==> config.mk <==
export PLATFORM = asap7
export DESIGN_NAME = sat_counter
export DESIGN_NICKNAME = d
export VERILOG_FILES = /design/src/rtl/fibo_seq_checker_sat_counter.sv
export SDC_FILE = /design/constraint.sdc
export NUM_CORES = 1
export LEC_CHECK = 0
export ABC_AREA = 1
export BUFFER_PORTS_ARGS = -buffer_cell BUFx2_ASAP7_75t_R
export CAP_MARGIN = 20
export CORE_MARGIN = 0.5
export CORE_UTILIZATION = 50
export CORNER = TC
export DETAILED_ROUTE_END_ITERATION = 10
export PLACE_DENSITY = 0.74
export SYNTH_ARGS = -nofsm -noshare
export SYNTH_HDL_FRONTEND = slang
export SYNTH_SLANG_ARGS = --single-unit
==> constraint.sdc <==
# times in ps, capacitances in fF
create_clock -name clk -period 250 [get_ports clk]
set_clock_uncertainty 20 [all_clocks]
set_input_delay 12.5 -clock clk [delete_from_list [all_inputs] [get_ports clk]]
set_output_delay 12.5 -clock clk [all_outputs]
set_load 1 [all_outputs]
==> src/rtl/fibo_seq_checker_sat_counter.sv <==
// Saturating event counter with synchronous clear (priority over inc) and
// asynchronous active-low reset.
module sat_counter #(
  parameter int CNT_W = 8
) (
  input  logic             clk,
  input  logic             rst_n,
  input  logic             clr,
  input  logic             inc,
  output logic [CNT_W-1:0] count
);

  localparam logic [CNT_W-1:0] CNT_MAX = {CNT_W{1'b1}};
  localparam logic [CNT_W-1:0] CNT_ONE = {{(CNT_W-1){1'b0}}, 1'b1};

  logic [CNT_W-1:0] count_r;

  // Count register: holds at all-ones instead of wrapping.
  always_ff @(posedge clk or negedge rst_n) begin
    if (!rst_n) begin
      count_r <= {CNT_W{1'b0}};
    end else if (clr) begin
      count_r <= {CNT_W{1'b0}};
    end else if (inc && (count_r != CNT_MAX)) begin
      count_r <= count_r + CNT_ONE;
    end else begin
      count_r <= count_r;
    end
  end

  assign count = count_r;

endmodule

==> Word-level counts from Yosys, hierarchy flattened <==
Index checks and enable logic that the tools add are counted.
{ "word_totals": {"register_bits": 8, "latch_bits": 0, "ramBits": 0, "romBits": 0, "output_inout_bits": 8, "memories": 0} }
{ "classes": {"addsub": 1, "n_mul": 0, "n_div": 0, "order_cmp": 0, "n_eq_ne": 1, "shift": 0, "mux": 2, "bitwise_logic": 0, "reduce_logical": 2} }
{ "op_table": {"columns": ["operator", "count"], "rows": [
  ["$mux 8", 2],
  ["$add 8x1->8 const B", 1],
  ["$ne 8x8->1 const B", 1],
  ["$reduce_bool 2->1", 1],
  ["$logic_and 1x1->1", 1]
]} }

==> Depth between registers and ports, before layout <==
Gate-level depths: netlist (run 1).
{ "logic_depth": {"word_depth": 4, "depth_mapped": 6} }

==> Worst setup path before layout (run 1) <==
Ideal clock, no wire load.
{ "synth_timing": {"path_type": "register to register", "start": "register count_r[4] (netlist: count[4])", "end": "register count_r[0] (netlist: count[0])", "setup_time_ps": 20.8, "t_arrival_ps": 187.9, "path_slack_ps": 21.3, "path_stages_with_launch": 6, "n_path_buf": 0, "path_cell_list": "DFFASRHQNx1 NOR2x2 NAND2x2 OAI21x1 XOR2x1 NOR2x2"} }
{ "synth_between": {"elab_chain_len": 3} }
{ "synth_lines": {"columns": ["item", "line_no", "source"], "rows": [
  ["start: declaration", "16", "logic [CNT_W-1:0] count_r;"],
  ["start signal: assignment", "21", "count_r <= {CNT_W{1'b0}};"],
  ["start signal: assignment", "23", "count_r <= {CNT_W{1'b0}};"],
  ["start signal: assignment", "25", "count_r <= count_r + CNT_ONE;"],
  ["$ne 8x8->1", "24", "end else if (inc && (count_r != CNT_MAX)) begin"],
  ["$logic_and 1x1->1", "24", null],
  ["$reduce_bool 2->1 (no source line)", null, null]
]} }
No other way between the ends.
A chain may end at the register's enable or synchronous reset.

==> Worst setup path after layout (run 1) <==
{ "layout_timing": {"start": "register count_r[1] (netlist: count[1])", "end": "register count_r[0] (netlist: count[0])"} }
The elaborated chain is that of the path after synthesis.

==> flow_summary_export.csv, run 1 <==
group,metric,value,unit
outcome,outcome,"completed",
sta,maxSlewHeadroom,83.9,%
sta,tightest_slew,51.7,ps
floorplanning,die_area,26.2,sq um
yosys,synth-seq-area-share,35.7,%
power_and_ir_drop,peakVddDrop,1.64,mV
yosys,yosysTopAreaCell,"DFFASRHQNx1",
critical_path,criticalPathCategory,"reg2reg",
grt,grt_pass1_vias,570,
placed_design,portBuffers,11,
finish,largest_reg_flops,8,
clocking,root_buffer,"BUFx2",
floorplanning,coreArea,16.4,sq um
critical_path,cp_max_fo,6,
job,maxCapViolCount,0,
yosys,avgSynthCellArea,0.135,sq um
finish,n_fill_cell,97,
yosys,synthFlopType,"DFFASRHQNx1",
yosys,synth-warning-count,1,
critical_path,start_kind,"flip-flop",
drt,drtIter0Drc,11,
critical_path,cpMostUsedCell,"NOR2x2",
power_and_ir_drop,power.density,6030,nW/um^2
drt,wl,137,um
finish,n_antenna_cell,0,
drt,first_pass_iters,2,
finish,syn_to_final_growth,32.9,%
worst_hold_path,hold_class,"in2reg",
critical_path,crit_required,251,ps
grt,grt_max_degree,9,
yosys,ys_types,20,
yosys,syn_inst,63,
placed_design,dp_cells,112,
clocking,postCtsSetupRepairBufs,0,
clocking,cts_resized,0,
power_and_ir_drop,leakagePower,7.50,nW
sta,tns,0,ps
yosys,ys_seq_elements,8,
drt,num_vias,608,
drt,avgViaCountPerCell,4.98,
critical_path,path_buf_inv,0,
finish,instances_no_fill,122,
critical_path,max_stage_delay,72,ps
grt,grt_pass1_wl,241,um
sta,finalSetupViolCount,0,
sta,hold_viol_final,0,
yosys,syn_area,8.50,sq um
grt,grt_overflow,0,
critical_path,cp.arrival,234,ps
clocking,cts_buffers,3,
sta,min_period,233,ps
clocking,cts.clk_slew.worst_paths,16,ps
clocking,ctsHoldBuffers,7,
sta,clock.fmax,4.30,GHz
critical_path,cp-end-kind,"flip-flop",
floorplanning,chipHeight,5.12,um
clocking,cts_sinks,8,
critical_path,critPathSlowestCell,"DFFASRHQNx1",
finish,final_common_cell,"BUFx2",
placed_design,dp_hpwl,112,um
floorplanning,rows,15,
drt,wl_per_cell,1.12,um
finish,post-route-util,68.9,%
yosys,yosysTopAreaCellShare,35.7,%
critical_path,critPathTopFamily,"flip-flops",
drt,drc,0,
sta,rsz0062_at_grt,"no",
clocking,cts_tree,"built",
yosys,synth-async-reset-ratio,100,%
sta,drv_slew,0,
drt,antenna_left,0,
clocking,cts_max_level,1,
floorplanning,die_x,5.12,um
yosys,netlist_top_cells_area,"DFFASRHQNx1 36%, OAI21x1 8.2%, NOR2x1 7.2%",
grt,grt_usage,8.47,%
critical_path,worstPathCellList,"NOR2x2, NAND2x2, OAI21x1, XOR2x1, NOR2x2",
finish,final_cell_mix,"21 x BUFx2, 12 x INVx1, 8 x DFFASRHQNx1, 8 x TIEHIx1, 7 x NOR2x1",
floorplanning,start_util,51.8,%
sta,post-route-period-util,93.1,%
finish,drive_above_1_share,37.0,%
placed_design,place_congestion,0.496,
floorplanning,pin_count,12,
finish,fin_nets,98,
sta,hold_ws,4.26,ps
clocking,clock_latency,37,ps
clocking,cts_max_path_buffers,2,
## through the flow
stage / power (mW) / cell area (sq um) / setup slack (ps)
floorplan: 0.0373 / 8.81 / 21.3
global placement: 0.0417 / 10.6 / 19.5
detailed placement: 0.0418 / 10.6 / 17.7
CTS: 0.0686 / 11.3 / 17.7
global route: 0.0707 / 11.3 / 10.5
finish: 0.0681 / 11.3 / 17.2
## layout make-up
cell class	count	area (sq um)	area share [%]
clock buffers	3	0.219	1.94
inverters	13	0.583	5.16
multi-input cells	40	4.75	42.1
flip-flops and latches	8	3.03	26.8
well taps	30	0.875	7.74
tie cells	8	0.350	3.10
repair buffers	20	1.49	13.2
## final timing paths
path                            endpoint      from  cells after the start  slack [ps]
worst max-delay path            count[0]  count[1]                      5          17
worst min-delay path            count[5]       clr                      5           4
worst max register to register  count[0]  count[1]                      5          17
worst min register to register  count[7]  count[7]                      1          46
max in group asynchronous       count[3]     rst_n                      5         183
min in group asynchronous       count[7]     rst_n                      5          13
## synth_stat cells, drive strengths merged, types with 2 or more instances
library cell,instances
NOR2,10
AND3,2
AOI21,5
INV,13
AOI211,2
NAND3,2
OAI21,6
NAND2,6
DFFASRHQN,8
AND2,2
OA21,2
## kinds of logic (layout without fill, tap and decap cells)
kind of cell | Yosys count | count (layout) | synth area share [%]
flip-flops | 8 | 8 | 35.7
other | 1 | 8 | 0.515
XOR/XNOR | 1 | 1 | 2.06
AND/OR/NAND/NOR | 23 | 23 | 29.5
buffers and inverters | 14 | 36 | 7.89
AO/OA/AOI/OAI | 16 | 16 | 24.4
## report_power, final
| group | internal [mW] | switching [mW] |
|---|---|---|
| sequential | 0.0245 | 0.00177 |
| combinational | 0.00691 | 0.00986 |
| clock | 0.0123 | 0.0128 |
## layer usage
metal / track usage (%) / up-vias / wire (um)
M7: 0 / - / 0
M6: 0 / 0 / 0
M5: 3.75 / 0 / 5
M4: 2.54 / 10 / 8
M3: 16.6 / 26 / 71
M2: 18.5 / 326 / 51
M1: - / 246 / -
## worst reg2reg max path, delay by kind of cell (launching register included)
kind / cells / stage delay [ps]
AO/OA/AOI/OAI: 1 / 23
AND/OR/NAND/NOR: 3 / 69
flip-flops: 1 / 72
XOR/XNOR: 1 / 33
No activity file was read; power rests on OpenSTA's default activity.
==> inputs of run 2 (changes only) <==
- CORE_UTILIZATION: 50 -> 49
- MAX_ROUTING_LAYER: default -> M5
- PLACE_DENSITY: 0.74 -> 0.73
==> run 2 against run 1 <==
Global-route usage is 1.4 points higher. Register-to-register slack hardly changed. Sequential share of layout area stayed put. Clock-buffer cell count stayed put. Final cell count stayed put. Worst hold slack worse by 0.90 ps. Clock power hardly changed. Sequential cell count stayed put. Total power is 1.2% lower. Sequential power hardly changed. Critical path type unchanged. Critical endpoint unchanged.
==> flow_summary_export.csv, run 2 (synthesis gave the netlist of run 1 again) <==
group,metric,value,unit
sta,layout_setup_ws,15.7,ps
floorplanning,start_util,51.1,%
job,maxCapViolCount,0,
drt,drc,0,
critical_path,critPathSlowestCell,"DFFASRHQNx1",
finish,largest_reg_flops,8,
sta,finalSetupViolCount,0,
placed_design,place_ws,14.3,ps
floorplanning,die_x,5.16,um
finish,syn_to_final_growth,32.9,%
placed_design,place_congestion,0.529,
drt,wl_m4,8,um
critical_path,ff2ff_path_depth,5,
grt,grtUsagem4,2.37,%
grt,busiest_layer,"M2",
critical_path,r2r_end,"count[0]",
worst_hold_path,timing.hold.worst.start,"clr",
finish,stdcell_area,11.3,sq um
placed_design,dp_hpwl,110,um
placed_design,portBuffers,11,
worst_hold_path,hold_class,"in2reg",
grt,grt_pass1_vias,611,
drt,dr_wl_m3,70,um
sta,maxSlewHeadroom,81.9,%
sta,hold_viol_final,0,
floorplanning,coreArea,16.6,sq um
drt,wl,139,um
critical_path,start_kind,"flip-flop",
sta,min_period,234,ps
clocking,root_buffer,"BUFx2",
clocking,cts_sinks,8,
power_and_ir_drop,power.density,5950,nW/um^2
floorplanning,chipHeight,5.16,um
finish,n_antenna_cell,0,
clocking,cts_max_level,1,
grt,grt_pass1_wl,257,um
sta,tightest_slew,57.9,ps
drt,avgViaCountPerCell,4.92,
sta,hold_ws,3.36,ps
grt,m2_usage,17.0,%
power_and_ir_drop,peakVddDrop,2.33,mV
power_and_ir_drop,p_sw,0.0241,mW
floorplanning,die_area,26.7,sq um
power_and_ir_drop,seq_power_share,39.4,%
finish,fin_nets,98,
power_and_ir_drop,intPower,0.0431,mW
worst_hold_path,whs_endpoint,"count[5]",
grt,grt_usage,9.90,%
clocking,cts_buffers,3,
floorplanning,rows,15,
drt,drtIter0Drc,13,
drt,wl_per_cell,1.14,um
critical_path,cp.arrival,236,ps
critical_path,crit_required,251,ps
grt,use_m3,14.8,%
critical_path,worstSetupStartpoint,"count[0]",
sta,rsz0062_at_grt,"no",
clocking,cts.clk_slew.worst_paths,15,ps
sta,tns,0,ps
critical_path,cp_max_fo,6,
critical_path,regToRegStartpoint,"count[0]",
sta,clock.fmax,4.27,GHz
clocking,cts_tree,"built",
sta,drv_slew,0,
critical_path,criticalPathCategory,"reg2reg",
critical_path,reg2reg_slack,16,ps
outcome,outcome,"completed",
power_and_ir_drop,leakagePower,7.58,nW
critical_path,cp-end-kind,"flip-flop",
grt,grt_max_degree,9,
critical_path,cpMostUsedCell,"NOR2x2",
finish,drive_above_1_share,37.0,%
drt,first_pass_iters,3,
worst_hold_path,holdPathStages,5,
power_and_ir_drop,p_sw_share,35.9,%
grt,grt_overflow,0,
drt,antenna_left,0,
placed_design,placed_area,10.6,sq um
finish,final_cell_mix,"21 x BUFx2, 12 x INVx1, 8 x DFFASRHQNx1, 8 x TIEHIx1, 7 x NOR2x1",
power_and_ir_drop,pwr-share-comb,23.6,%
clocking,cts_max_path_buffers,2,
finish,final_common_cell,"BUFx2",
floorplanning,pin_count,12,
drt,wirelength_m2,53,um
sta,post-route-period-util,93.7,%
power_and_ir_drop,clockPowerShare,37.0,%
critical_path,worstPathCellList,"NOR2x2, NAND2x2, OAI21x1, XOR2x1, NOR2x2",
drt,num_vias,600,
clocking,clock_latency,37,ps
critical_path,max_stage_delay,70,ps
power_and_ir_drop,power.total,0.0673,mW
run 2: cell counts in the layout (fill, tap and decap cells not counted):
No cell type changed its count.
run 2: cell type report:
type,instances,area (sq um)
clock buffer,3,0.219
fill,102,5.32
inverter,13,0.583
multi-input combinational,40,4.75
sequential,8,3.03
tap,30,0.875
tie,8,0.350
timing repair buffer,20,1.49
run 2: worst max-delay path, delay by kind of cell (launching register included):
kind | cells | cell delay, ps
AO/OA/AOI/OAI | 1 | 23
XOR/XNOR | 1 | 34
flip-flops | 1 | 70
AND/OR/NAND/NOR | 3 | 69
run 2: per-stage QoR:
stage / std cells / util (%)
detailed placement: 112 / 63.6
floorplan: 70 / -
CTS: 122 / 68.0
finish: 122 / 68.0
global placement: 112 / 63.6
global route: 122 / 68.0
run 2: power groups by stage:
| stage | combinational, mW | sequential [mW] | clock (mW) |
|---|---|---|---|
| after floorplan | 0.0104 | 0.0270 | 0 |
| after global placement | 0.0140 | 0.0270 | 0 |
| after detailed placement | 0.0141 | 0.0271 | 0 |
| after CTS | 0.0160 | 0.0266 | 0.0253 |
| after global routing | 0.0169 | 0.0267 | 0.0264 |
| final | 0.0159 | 0.0265 | 0.0249 |
run 2: routing by layer:
layer,up-vias,part of all wire [%]
M1,246,-
M2,323,38
M3,21,50
M4,10,5.8
M5,0,4.3
M6,0,0
M7,-,0
run 2: what timing repair did:
action	4_1_cts	5_1_grt
resized for setup	0	0
setup buffers	0	0
hold buffers	7	0
hold endpoints to repair	13	0
run 2: worst max path at each step:
stage          slack [ps]        to  cells after the start
2_1_floorplan          21  count[0]                      5
3_3_place_gp           21  count[0]                      5
3_5_place_dp           14  count[0]                      5
4_1_cts                15  count[0]                      5
5_1_grt                 8  count[0]                      5
6_report               16  count[0]                      5
==> inputs of run 3 (changes only) <==
- CAP_MARGIN: 20 -> default
- CORE_ASPECT_RATIO: default -> 0.8
- CORE_UTILIZATION: 49 -> 35
- PLACE_DENSITY: 0.73 -> default
==> run 3 against run 2 <==
Core utilization decreased by 20 points. Register-to-register slack about the same. Non-clock buffer count shrank 1. Final cell count up 0.82%. Fmax down 0.11%. Total power hardly changed. Combinational power barely moved. Critical endpoint unchanged. Clock power barely moved. Worst setup slack worse by 0.25 ps. Worst hold slack got worse by 0.11 ps.
==> flow_summary_export.csv, run 3 (synthesis gave the netlist of run 1 again) <==
group,metric,value,unit
finish,multi_input_area,4.75,sq um
floorplanning,start_util,36.1,%
sta,hold_ws,3.26,ps
finish,n_fill_cell,138,
finish,fin_nets,97,
grt,grt_usage,8.19,%
critical_path,cp-end-kind,"flip-flop",
drt,wl_per_cell,1.16,um
floorplanning,rows,16,
sta,tightest_slew,60.5,ps
clocking,clock_latency,38,ps
clocking,cts_max_path_buffers,2,
finish,post-route-util,47.8,%
power_and_ir_drop,power.density,5970,nW/um^2
finish,final_common_cell,"BUFx2",
clocking,cts.clk_slew.worst_paths,16,ps
clocking,root_buffer,"BUFx2",
placed_design,place_congestion,0.507,
job,maxCapViolCount,0,
clocking,cts_max_level,1,
critical_path,criticalPathCategory,"reg2reg",
finish,stdcell_area,11.3,sq um
outcome,outcome,"completed",
drt,drtIter0Drc,17,
drt,wl,143,um
drt,antenna_left,0,
critical_path,start_kind,"flip-flop",
placed_design,placed_area,10.5,sq um
drt,first_pass_iters,2,
sta,tns,0,ps
placed_design,portBuffers,11,
clocking,cts_buffers,3,
sta,post-route-period-util,93.8,%
finish,final_cell_mix,"21 x BUFx2, 12 x INVx1, 8 x DFFASRHQNx1, 8 x TIEHIx1, 7 x NOR2x1",
grt,grt_pass1_wl,265,um
drt,drc,0,
finish,n_antenna_cell,0,
critical_path,crit_required,251,ps
finish,drive_above_1_share,36.3,%
placed_design,dp_hpwl,116,um
sta,finalSetupViolCount,0,
floorplanning,chipHeight,5.41,um
finish,syn_to_final_growth,32.6,%
sta,clock.fmax,4.26,GHz
grt,grt_max_degree,9,
sta,hold_viol_final,0,
finish,largest_reg_flops,8,
floorplanning,die_area,35.2,sq um
floorplanning,pin_count,12,
sta,min_period,235,ps
power_and_ir_drop,peakVddDrop,2.97,mV
sta,rsz0062_at_grt,"no",
finish,ff_latch_area,3.03,sq um
grt,grt_overflow,0,
clocking,cts_sinks,8,
sta,drv_slew,0,
clocking,cts_tree,"built",
floorplanning,die_x,6.51,um
grt,grt_pass1_vias,618,
sta,maxSlewHeadroom,81.1,%
drt,avgViaCountPerCell,5.01,
critical_path,cp_max_fo,6,
critical_path,cp.arrival,236,ps
floorplanning,coreArea,23.6,sq um
worst_hold_path,hold_class,"in2reg",
power_and_ir_drop,leakagePower,7.37,nW
drt,num_vias,616,
## run 3: cell count changes in the layout (fill, tap and decap cells not counted)
cell and change:
BUFx3 -1
## run 3: worst paths after layout
kind,from,end,slack (ps),depth (start not counted)
max in group asynchronous,rst_n,count[2],181,5
worst max register to register,count[1],count[0],15,5
worst min register to register,count[7],count[7],49,1
worst min-delay path,clr,count[5],3,5
min in group asynchronous,rst_n,count[6],12,5
worst max-delay path,count[1],count[0],15,5
## run 3: stage by stage
stage | setup slack (ps) | power, mW | cells
2_1_floorplan | 21.3 | 0.0373 | 70
3_3_place_gp | 17.6 | 0.0411 | 113
3_5_place_dp | 15.1 | 0.0412 | 113
4_1_cts | 14.5 | 0.0683 | 123
5_1_grt | 7.33 | 0.0709 | 123
6_report | 15.5 | 0.0673 | 123
## run 3: worst max-delay path: stages (launching register included)
cell,delay (ps)
DFFASRHQNx1,72
NOR2x2,30
NAND2x2,27
OAI21x1,23
XOR2x1,33
NOR2x2,11
## run 3: area by class of cell
cell class	instances	area share, %
tie	8	3.10
tap	32	8.28
multi-input combinational	40	42.2
sequential	8	26.9
inverter	13	5.17
timing repair buffer	19	12.4
clock buffer	3	1.94
## run 3: repair_timing
item,in CTS,in global routing
endpoints found under the hold margin,13,0
hold buffers,7,0
setup buffers,0,0
resized for setup,0,0
## run 3: where the power goes
part	switching (mW)	internal, mW	total (mW)
combinational	0.00938	0.00636	0.0157
sequential	0.00207	0.0245	0.0266
clock	0.0127	0.0123	0.0250
total	0.0242	0.0431	0.0673
## run 3: routing by layer
| metal | up-vias | global-route usage (%) | share of wire (%) | wire length, um |
|---|---|---|---|---|
| M1 | 245 | - | - | - |
| M2 | 338 | 13.9 | 43 | 61 |
| M3 | 25 | 11.7 | 47 | 67 |
| M4 | 8 | 3.61 | 7.0 | 10 |
| M5 | 0 | 1.80 | 2.1 | 3 |
| M6 | 0 | - | 0 | 0 |
| M7 | - | - | 0 | 0 |
